$ cat config.mk
export PLATFORM = ihp-sg13g2
export DESIGN_NAME = cim_xbar_ctrl
export DESIGN_NICKNAME = d
export VERILOG_FILES = /design/src/rtl/cim_pkg.sv /design/src/rtl/cim_row_buffer.sv /design/src/rtl/cim_xbar_ctrl.sv
export SDC_FILE = /design/constraint.sdc
export NUM_CORES = 2
export LEC_CHECK = 0
export ABC_AREA = 1
export BUFFER_PORTS_ARGS = -buffer_cell sg13g2_buf_2
export CAP_MARGIN = 15
export CORE_ASPECT_RATIO = 0.5
export CORE_UTILIZATION = 40
export CTS_CLUSTER_SIZE = 6
export DETAILED_ROUTE_END_ITERATION = 8
export SETUP_SLACK_MARGIN = 0.3
export SYNTH_ARGS = -nofsm -noshare
export SYNTH_HDL_FRONTEND = slang
export SYNTH_HIERARCHICAL = 1
export SYNTH_SLANG_ARGS = --single-unit
$ cat constraint.sdc
create_clock -name clk -period 2 [get_ports clk]
set_clock_uncertainty 0.1 [all_clocks]
set_input_delay 0.4 -clock clk [delete_from_list [all_inputs] [get_ports clk]]
set_output_delay 0.4 -clock clk [all_outputs]
set_load 0.1 [all_outputs]
$ cat src/rtl/cim_pkg.sv
// Shared definitions for the CIM crossbar tile controller: FSM state
// encoding and width helpers used to size ports from the tile parameters.
package cim_pkg;

  typedef enum logic [1:0] {
    s_xbar_idle    = 2'd0,
    s_xbar_compute = 2'd1,
    s_xbar_done    = 2'd2
  } t_xbar_state;

  localparam int default_xbar_size     = 256;
  localparam int default_input_size    = 201;
  localparam int default_datatype_size = 8;

  // Width needed to index n items; never below 1 so a single-item
  // dimension still yields a legal one-bit signal.
  function automatic int idx_w(input int n);
    return (n > 1) ? $clog2(n) : 1;
  endfunction

  // Address width for a crossbar of n rows.
  function automatic int addr_w(input int n);
    return idx_w(n);
  endfunction

  // Bit-plane index width for n-bit elements.
  function automatic int bit_w(input int n);
    return idx_w(n);
  endfunction

  // Width of a counter that must hold the value n itself.
  function automatic int cnt_w(input int n);
    return idx_w(n + 1);
  endfunction

endpackage

$ cat src/rtl/cim_row_buffer.sv
// Row buffer for one crossbar tile: xbar_size elements of datatype_size bits,
// one write port and a bit-plane read port that returns bit i_bit_idx of
// every row at once.
// Optional feature: define CIM_XBAR_CLEAR_EN to make i_clear zero every row;
// without it i_clear is ignored and contents persist until reset.
module cim_row_buffer
  import cim_pkg::*;
#(
  parameter int xbar_size     = default_xbar_size,
  parameter int datatype_size = default_datatype_size
) (
  input  logic                              clk,
  input  logic                              rst,
  input  logic                              i_we,
  input  logic [addr_w(xbar_size)-1:0]      i_addr,
  input  logic [datatype_size-1:0]          i_data,
  input  logic                              i_clear,
  input  logic [bit_w(datatype_size)-1:0]   i_bit_idx,
  output logic [xbar_size-1:0]              o_plane
);

  logic [datatype_size-1:0] mem [xbar_size];

  // Storage: synchronous reset and optional clear, else single-port write.
  // NOTE: this array is reset on purpose (zeroed contents are observable on
  // the crossbar), which forces it into flops rather than a RAM macro.
  always_ff @(posedge clk) begin
    if (rst) begin
      for (int r = 0; r < xbar_size; r++) mem[r] <= '0;
    end
`ifdef CIM_XBAR_CLEAR_EN
    else if (i_clear) begin
      for (int r = 0; r < xbar_size; r++) mem[r] <= '0;
    end
`endif
    else if (i_we && (int'(i_addr) < xbar_size)) begin
      mem[i_addr] <= i_data;
    end
  end

`ifndef CIM_XBAR_CLEAR_EN
  logic unused_clear;
  assign unused_clear = i_clear;
`endif

  // Bit-plane read: gather the selected bit of every row.
  // NOTE: o_plane gets a full default before the loop so no path leaves it
  // unassigned, which would otherwise infer a latch.
  always_comb begin
    o_plane = '0;
    for (int r = 0; r < xbar_size; r++) o_plane[r] = mem[r][i_bit_idx];
  end

endmodule

$ cat src/rtl/cim_xbar_ctrl.sv
// Responder-side controller for one CIM crossbar tile. Accepts element writes
// into the row buffer while idle, then on start streams the buffer into the
// crossbar bit-serially (LSB plane first) with busy raised, and pulses done.
// Optional feature: define CIM_XBAR_CLEAR_EN to clear the row buffer during
// the done state, so unwritten rows contribute 0 to the next compute.
module cim_xbar_ctrl
  import cim_pkg::*;
#(
  parameter int xbar_size     = default_xbar_size,
  parameter int input_size    = default_input_size,
  parameter int datatype_size = default_datatype_size
) (
  input  logic                              clk,
  input  logic                              rst,
  input  logic                              i_cim_we,
  input  logic [addr_w(xbar_size)-1:0]      i_cim_addr,
  input  logic [datatype_size-1:0]          i_data,
  input  logic                              i_start,
  output logic                              o_cim_busy,
  output logic                              o_xbar_en,
  output logic [xbar_size-1:0]              o_xbar_row,
  output logic [bit_w(datatype_size)-1:0]   o_bit_idx,
  output logic                              o_bit_last,
  output logic                              o_done,
  output logic [cnt_w(xbar_size)-1:0]       o_wr_count
);

  localparam int bw = bit_w(datatype_size);
  localparam int cw = cnt_w(xbar_size);
  localparam logic [bw-1:0] last_bit  = bw'(datatype_size - 1);
  localparam logic [cw-1:0] cnt_limit = cw'(input_size);

  t_xbar_state            state;
  logic [bw-1:0]          bit_cnt;
  logic                   wr_accept;
  logic                   buf_clear;
  logic [xbar_size-1:0]   plane;

  // Writes land only while idle; anything else from upstream is dropped.
  assign wr_accept = i_cim_we && (state == s_xbar_idle);
  assign buf_clear = (state == s_xbar_done);

  cim_row_buffer #(
    .xbar_size     (xbar_size),
    .datatype_size (datatype_size)
  ) u_row_buffer (
    .clk       (clk),
    .rst       (rst),
    .i_we      (wr_accept),
    .i_addr    (i_cim_addr),
    .i_data    (i_data),
    .i_clear   (buf_clear),
    .i_bit_idx (bit_cnt),
    .o_plane   (plane)
  );

  // FSM, bit counter, write counter and registered outputs. The outputs are
  // a one-cycle-late decode of the state, so plane k leaves the tile one
  // edge after the counter points at it and a write accepted with start is
  // already in the buffer when plane 0 is read.
  // NOTE: every assignment here is non-blocking so all registers update from
  // the same pre-edge values regardless of statement order.
  always_ff @(posedge clk) begin
    if (rst) begin
      state      <= s_xbar_idle;
      bit_cnt    <= '0;
      o_cim_busy <= 1'b0;
      o_xbar_en  <= 1'b0;
      o_xbar_row <= '0;
      o_bit_idx  <= '0;
      o_bit_last <= 1'b0;
      o_done     <= 1'b0;
      o_wr_count <= '0;
    end else begin
      o_cim_busy <= (state != s_xbar_idle);
      o_xbar_en  <= (state == s_xbar_compute);
      o_xbar_row <= (state == s_xbar_compute) ? plane : '0;
      o_bit_idx  <= (state == s_xbar_compute) ? bit_cnt : '0;
      o_bit_last <= (state == s_xbar_compute) && (bit_cnt == last_bit);
      o_done     <= (state == s_xbar_done);

      case (state)
        s_xbar_idle: begin
          if (wr_accept && (o_wr_count < cnt_limit)) begin
            o_wr_count <= o_wr_count + cw'(1);
          end
          if (i_start) begin
            state   <= s_xbar_compute;
            bit_cnt <= '0;
          end
        end
        s_xbar_compute: begin
          if (bit_cnt == last_bit) begin
            state   <= s_xbar_done;
            bit_cnt <= '0;
          end else begin
            bit_cnt <= bit_cnt + bw'(1);
          end
        end
        s_xbar_done: begin
          // Count clears together with the done pulse; start is ignored
          // here so a held start only retriggers from idle.
          o_wr_count <= '0;
          state      <= s_xbar_idle;
        end
        default: begin
          state <= s_xbar_idle;
        end
      endcase
    end
  end

endmodule

==> impl_metrics.yaml <==
outcome:
  status: "finished with violations"
  violations: "max-fanout violations"
power:
  power.leakage_uw: 19.3
  max-vdd-ir-drop_mv: 44.6
  p_int_uw: 99400
  combinationalPowerShare_pct: 3.2
  power_frac_clock_pct: 43.6
  pwr-share-seq_pct: 53.2
  powerDensity_nw_per_um2: 428
  swShare_pct: 16.1
  p_switching_uw: 19100
routing:
  drt_drc_violations_left: 0
  vias_per_cell: 5.60
  wl_metal4_um: 18800
  totalWireLength_um: 523000
  drt_first_pass_iters: 7
  dr_wl_metal3_um: 235000
  vias: 105832
  final_antenna_net_count: 0
  drt-metal2-wl_um: 269000
  drtIter0Drc: 6235
  wl_per_cell_um: 27.7
global_route:
  grt_pass1_wl_um: 776000
  antenna_found_initial: 10
  grt_max_degree: 9
  grtUsageTotal_pct: 10.4
  grt_pass1_vias: 104841
  grt_overflow: 0
worst_hold_path:
  hp-class: "reg -> reg"
floorplanning:
  start_util_pct: 40.4
  dieArea_um2: 619000
  die_x_um: 1100
  fp-row-count: 139
  core_um2: 557000
  fp.dieH_um: 565
  num_tap_cells: 0
  pin_count: 292
sta:
  max_slew_margin_pct: 84.2
  fmax_mhz: 512
  setup_slack_ps: 48.4
  finalHoldViolCount: 0
  fin_crit_ps: 1950
  drv_fanout: 1
  rsz0062_at_grt: "yes"
  finalSetupViolations: 0
  slew_viol_final: 0
  tightest_slew_ps: 396
  min_period_over_period_pct: 97.6
place:
  place_congestion: 0.454
  placed_cells: 18252
  place_ws_ps: -299
  port_buffers: 291
  dpl.hpwl_um: 385000
  placed_cell_area_um2: 249000
clock_network:
  clk_pin_slew_ps: 20
  cts_tree: "built"
  cts_max_path_buffers: 4
  numCtsBuffers: 461
  cts_sinks: 2325
  cts-root-buf: "buf_16"
  clkLatencyLatePin_ps: 450
  htreeDepth: 6
layout:
  areaGrowthSynthToFinish_pct: 23.1
  final_nets: 18899
  mostFrequentLayoutCells: "4,544 x nand2_1, 2,705 x nand3_1, 2,325 x tiehi"
  fin_area_um2: 277000
  drive_gt1_share_pct: 15.1
  fill_cells: 32044
  layout_commonest_cell: "nand2_1"
  fin_cells: 18907
setup_path:
  max_stage_delay_ps: 190
  reg2reg_slack_ps: 50
  crit_required_ps: 2220
  path_class: "reg -> reg"
  cp_num_buf_inv: 21
  cpMostUsedCell: "buf_2"
  cp_num_cells: 23
  cp_max_fo: 2
  crit_start: "state[0]$_SDFFE_PP0P_"
  reg2reg_from: "state[0]$_SDFFE_PP0P_"
  reg2reg_depth: 23
  path_delay_family: "buffers and inverters"
  crit_path_start_kind: "flop"
  crit_path_end_kind: "flop"
  arrival_ps: 2170
  crit_slowest_cell: "dfrbpq_2"
  timing.rr.end: "o_cim_busy$_SDFF_PP0_"
  cp-endpoint: "o_cim_busy$_SDFF_PP0_"
  worstPathCellList: "nor2_2 > buf_2 > buf_2 > buf_2 > buf_2 > buf_2 > buf_2 > buf_2 > buf_1 > buf_1 > buf_1 > buf_2 > buf_2 > buf_2 > buf_1 > buf_1 > buf_1 > buf_1 > buf_1 > buf_2 > buf_8 > buf_1 > nor2_2"
synth:
  yosysWarnings: 4
  ys_types: 29
  syn_area_um2: 225000
  ys_ff_latch: 2325
  avgSynthCellArea_um2: 15.2
  ys_seq_area_share_pct: 50.6
  synth_cells: 14759
run:
  maxCapViolCount: 0
-- cell type report --
cell class              count  area [µm²]  area share, %
flip-flops and latches   2325      114000           41.1
multi-input cells       10618       89400           32.3
repair buffers           2601       28100           10.1
clock buffers             490       22200           8.02
tie cells                2325       16900           6.09
inverters                 547        6530           2.36
diodes                      1        5.44        0.00197
-- worst min-delay path by stage --
| stage | start | end | slack [ps] | depth (start not counted) |
|---|---|---|---|---|
| final | u_row_buffer/mem[186][2]$_SDFFCE_PN0P_ | u_row_buffer/mem[186][2]$_SDFFCE_PN0P_ | 190 | 2 |
| after global routing | i_data[1] | u_row_buffer/mem[179][1]$_SDFFCE_PN0P_ | 30 | 4 |
| after CTS | i_data[1] | u_row_buffer/mem[179][1]$_SDFFCE_PN0P_ | 30 | 4 |
| after detailed placement | u_row_buffer/mem[43][6]$_SDFFCE_PN0P_ | u_row_buffer/mem[43][6]$_SDFFCE_PN0P_ | 180 | 2 |
| after global placement | o_wr_count[8]$_SDFFE_PP0P_ | o_wr_count[8]$_SDFFE_PP0P_ | 170 | 2 |
| after floorplan | u_row_buffer/mem[196][0]$_SDFFCE_PN0P_ | u_row_buffer/mem[196][0]$_SDFFCE_PN0P_ | 170 | 2 |
-- power groups by stage --
stage / Clock (µW) / Sequential [µW] / Combinational [µW]
after global placement: 0 / 63600 / 3600
after detailed placement: 0 / 63600 / 3590
final: 51700 / 63100 / 3780
after floorplan: 0 / 63600 / 2060
after CTS: 51800 / 63100 / 3650
after global routing: 53700 / 63100 / 4170
-- routing by layer --
metal,GRT usage [%],part of all wire [%],vias up
Metal1,-,-,55091
Metal4,0.227,3.6,32
Metal5,0.00754,0.050,-
Metal2,24.8,51,48154
Metal3,17.1,45,2555
-- worst reg2reg max path: stages, from the launching register on --
cell      delay [ps]
dfrbpq_2         190
nor2_2            40
buf_2             80
buf_2             70
buf_2             70
buf_2             70
buf_2             70
buf_2             70
buf_2             70
buf_1             60
buf_1             60
buf_1             60
buf_2             70
buf_2             70
buf_2             70
buf_1             60
buf_1             60
buf_1             60
buf_1             70
buf_1             70
buf_2             80
buf_8             80
buf_1             70
nor2_2            50
-- synth_stat cells (all sizes together) --
master,number,area [µm²]
nand3,2705,24500
nand3b,1,12.7
nand2,5270,40000
nor3,3,34.5
nand2b,1025,9300
inv,547,6500
a22oi,1,10.8
o21ai,774,7020
a21oi,266,2410
nor2b,262,2750
nor2,308,2360
buf,1267,16100
dfrbpq,2325,114000
xor2,1,14.5
tiehi,2,14.5
and2,2,18.1
-- per-stage QoR --
| step | setup TNS [ps] | power (µW) | hold WS (ps) | util [%] |
|---|---|---|---|---|
| 6_report | 0 | 119000 | 187 | 49.7 |
| 5_1_grt | -78.0 | 121000 | 34.8 | 49.7 |
| 4_1_cts | 0 | 119000 | 29.9 | 48.9 |
| 3_5_place_dp | -61160 | 67200 | 183 | 44.7 |
| 3_3_place_gp | -62830 | 67200 | 175 | 44.7 |
| 2_1_floorplan | 0 | 65700 | 169 | - |
-- state kept, by name, summed over array words and instances (netlist names) --
signal,cells
u_row_buffer/mem,2048
o_xbar_row,256
o_wr_count,9
bit_cnt,3
o_bit_idx,3
state,2
o_bit_last,1
o_cim_busy,1
o_done,1
o_xbar_en,1
-- cells by family after synthesis --
family	synth area share, %
compound gates	4.20
xor+xnor	0.00645
buf+inv	10.0
flops	50.6
other cells	0.00645
simple gates	35.1
-- what timing repair did --
item                                    4_1_cts  5_1_grt
gates resized for setup                      86      550
setup buffers                                42      118
endpoints found under the setup margin     1716     1466
pin swaps                                    23      149
hold buffers                                  4        0
hold endpoints to repair                      7        0
(Power assumes the default switching activity.)
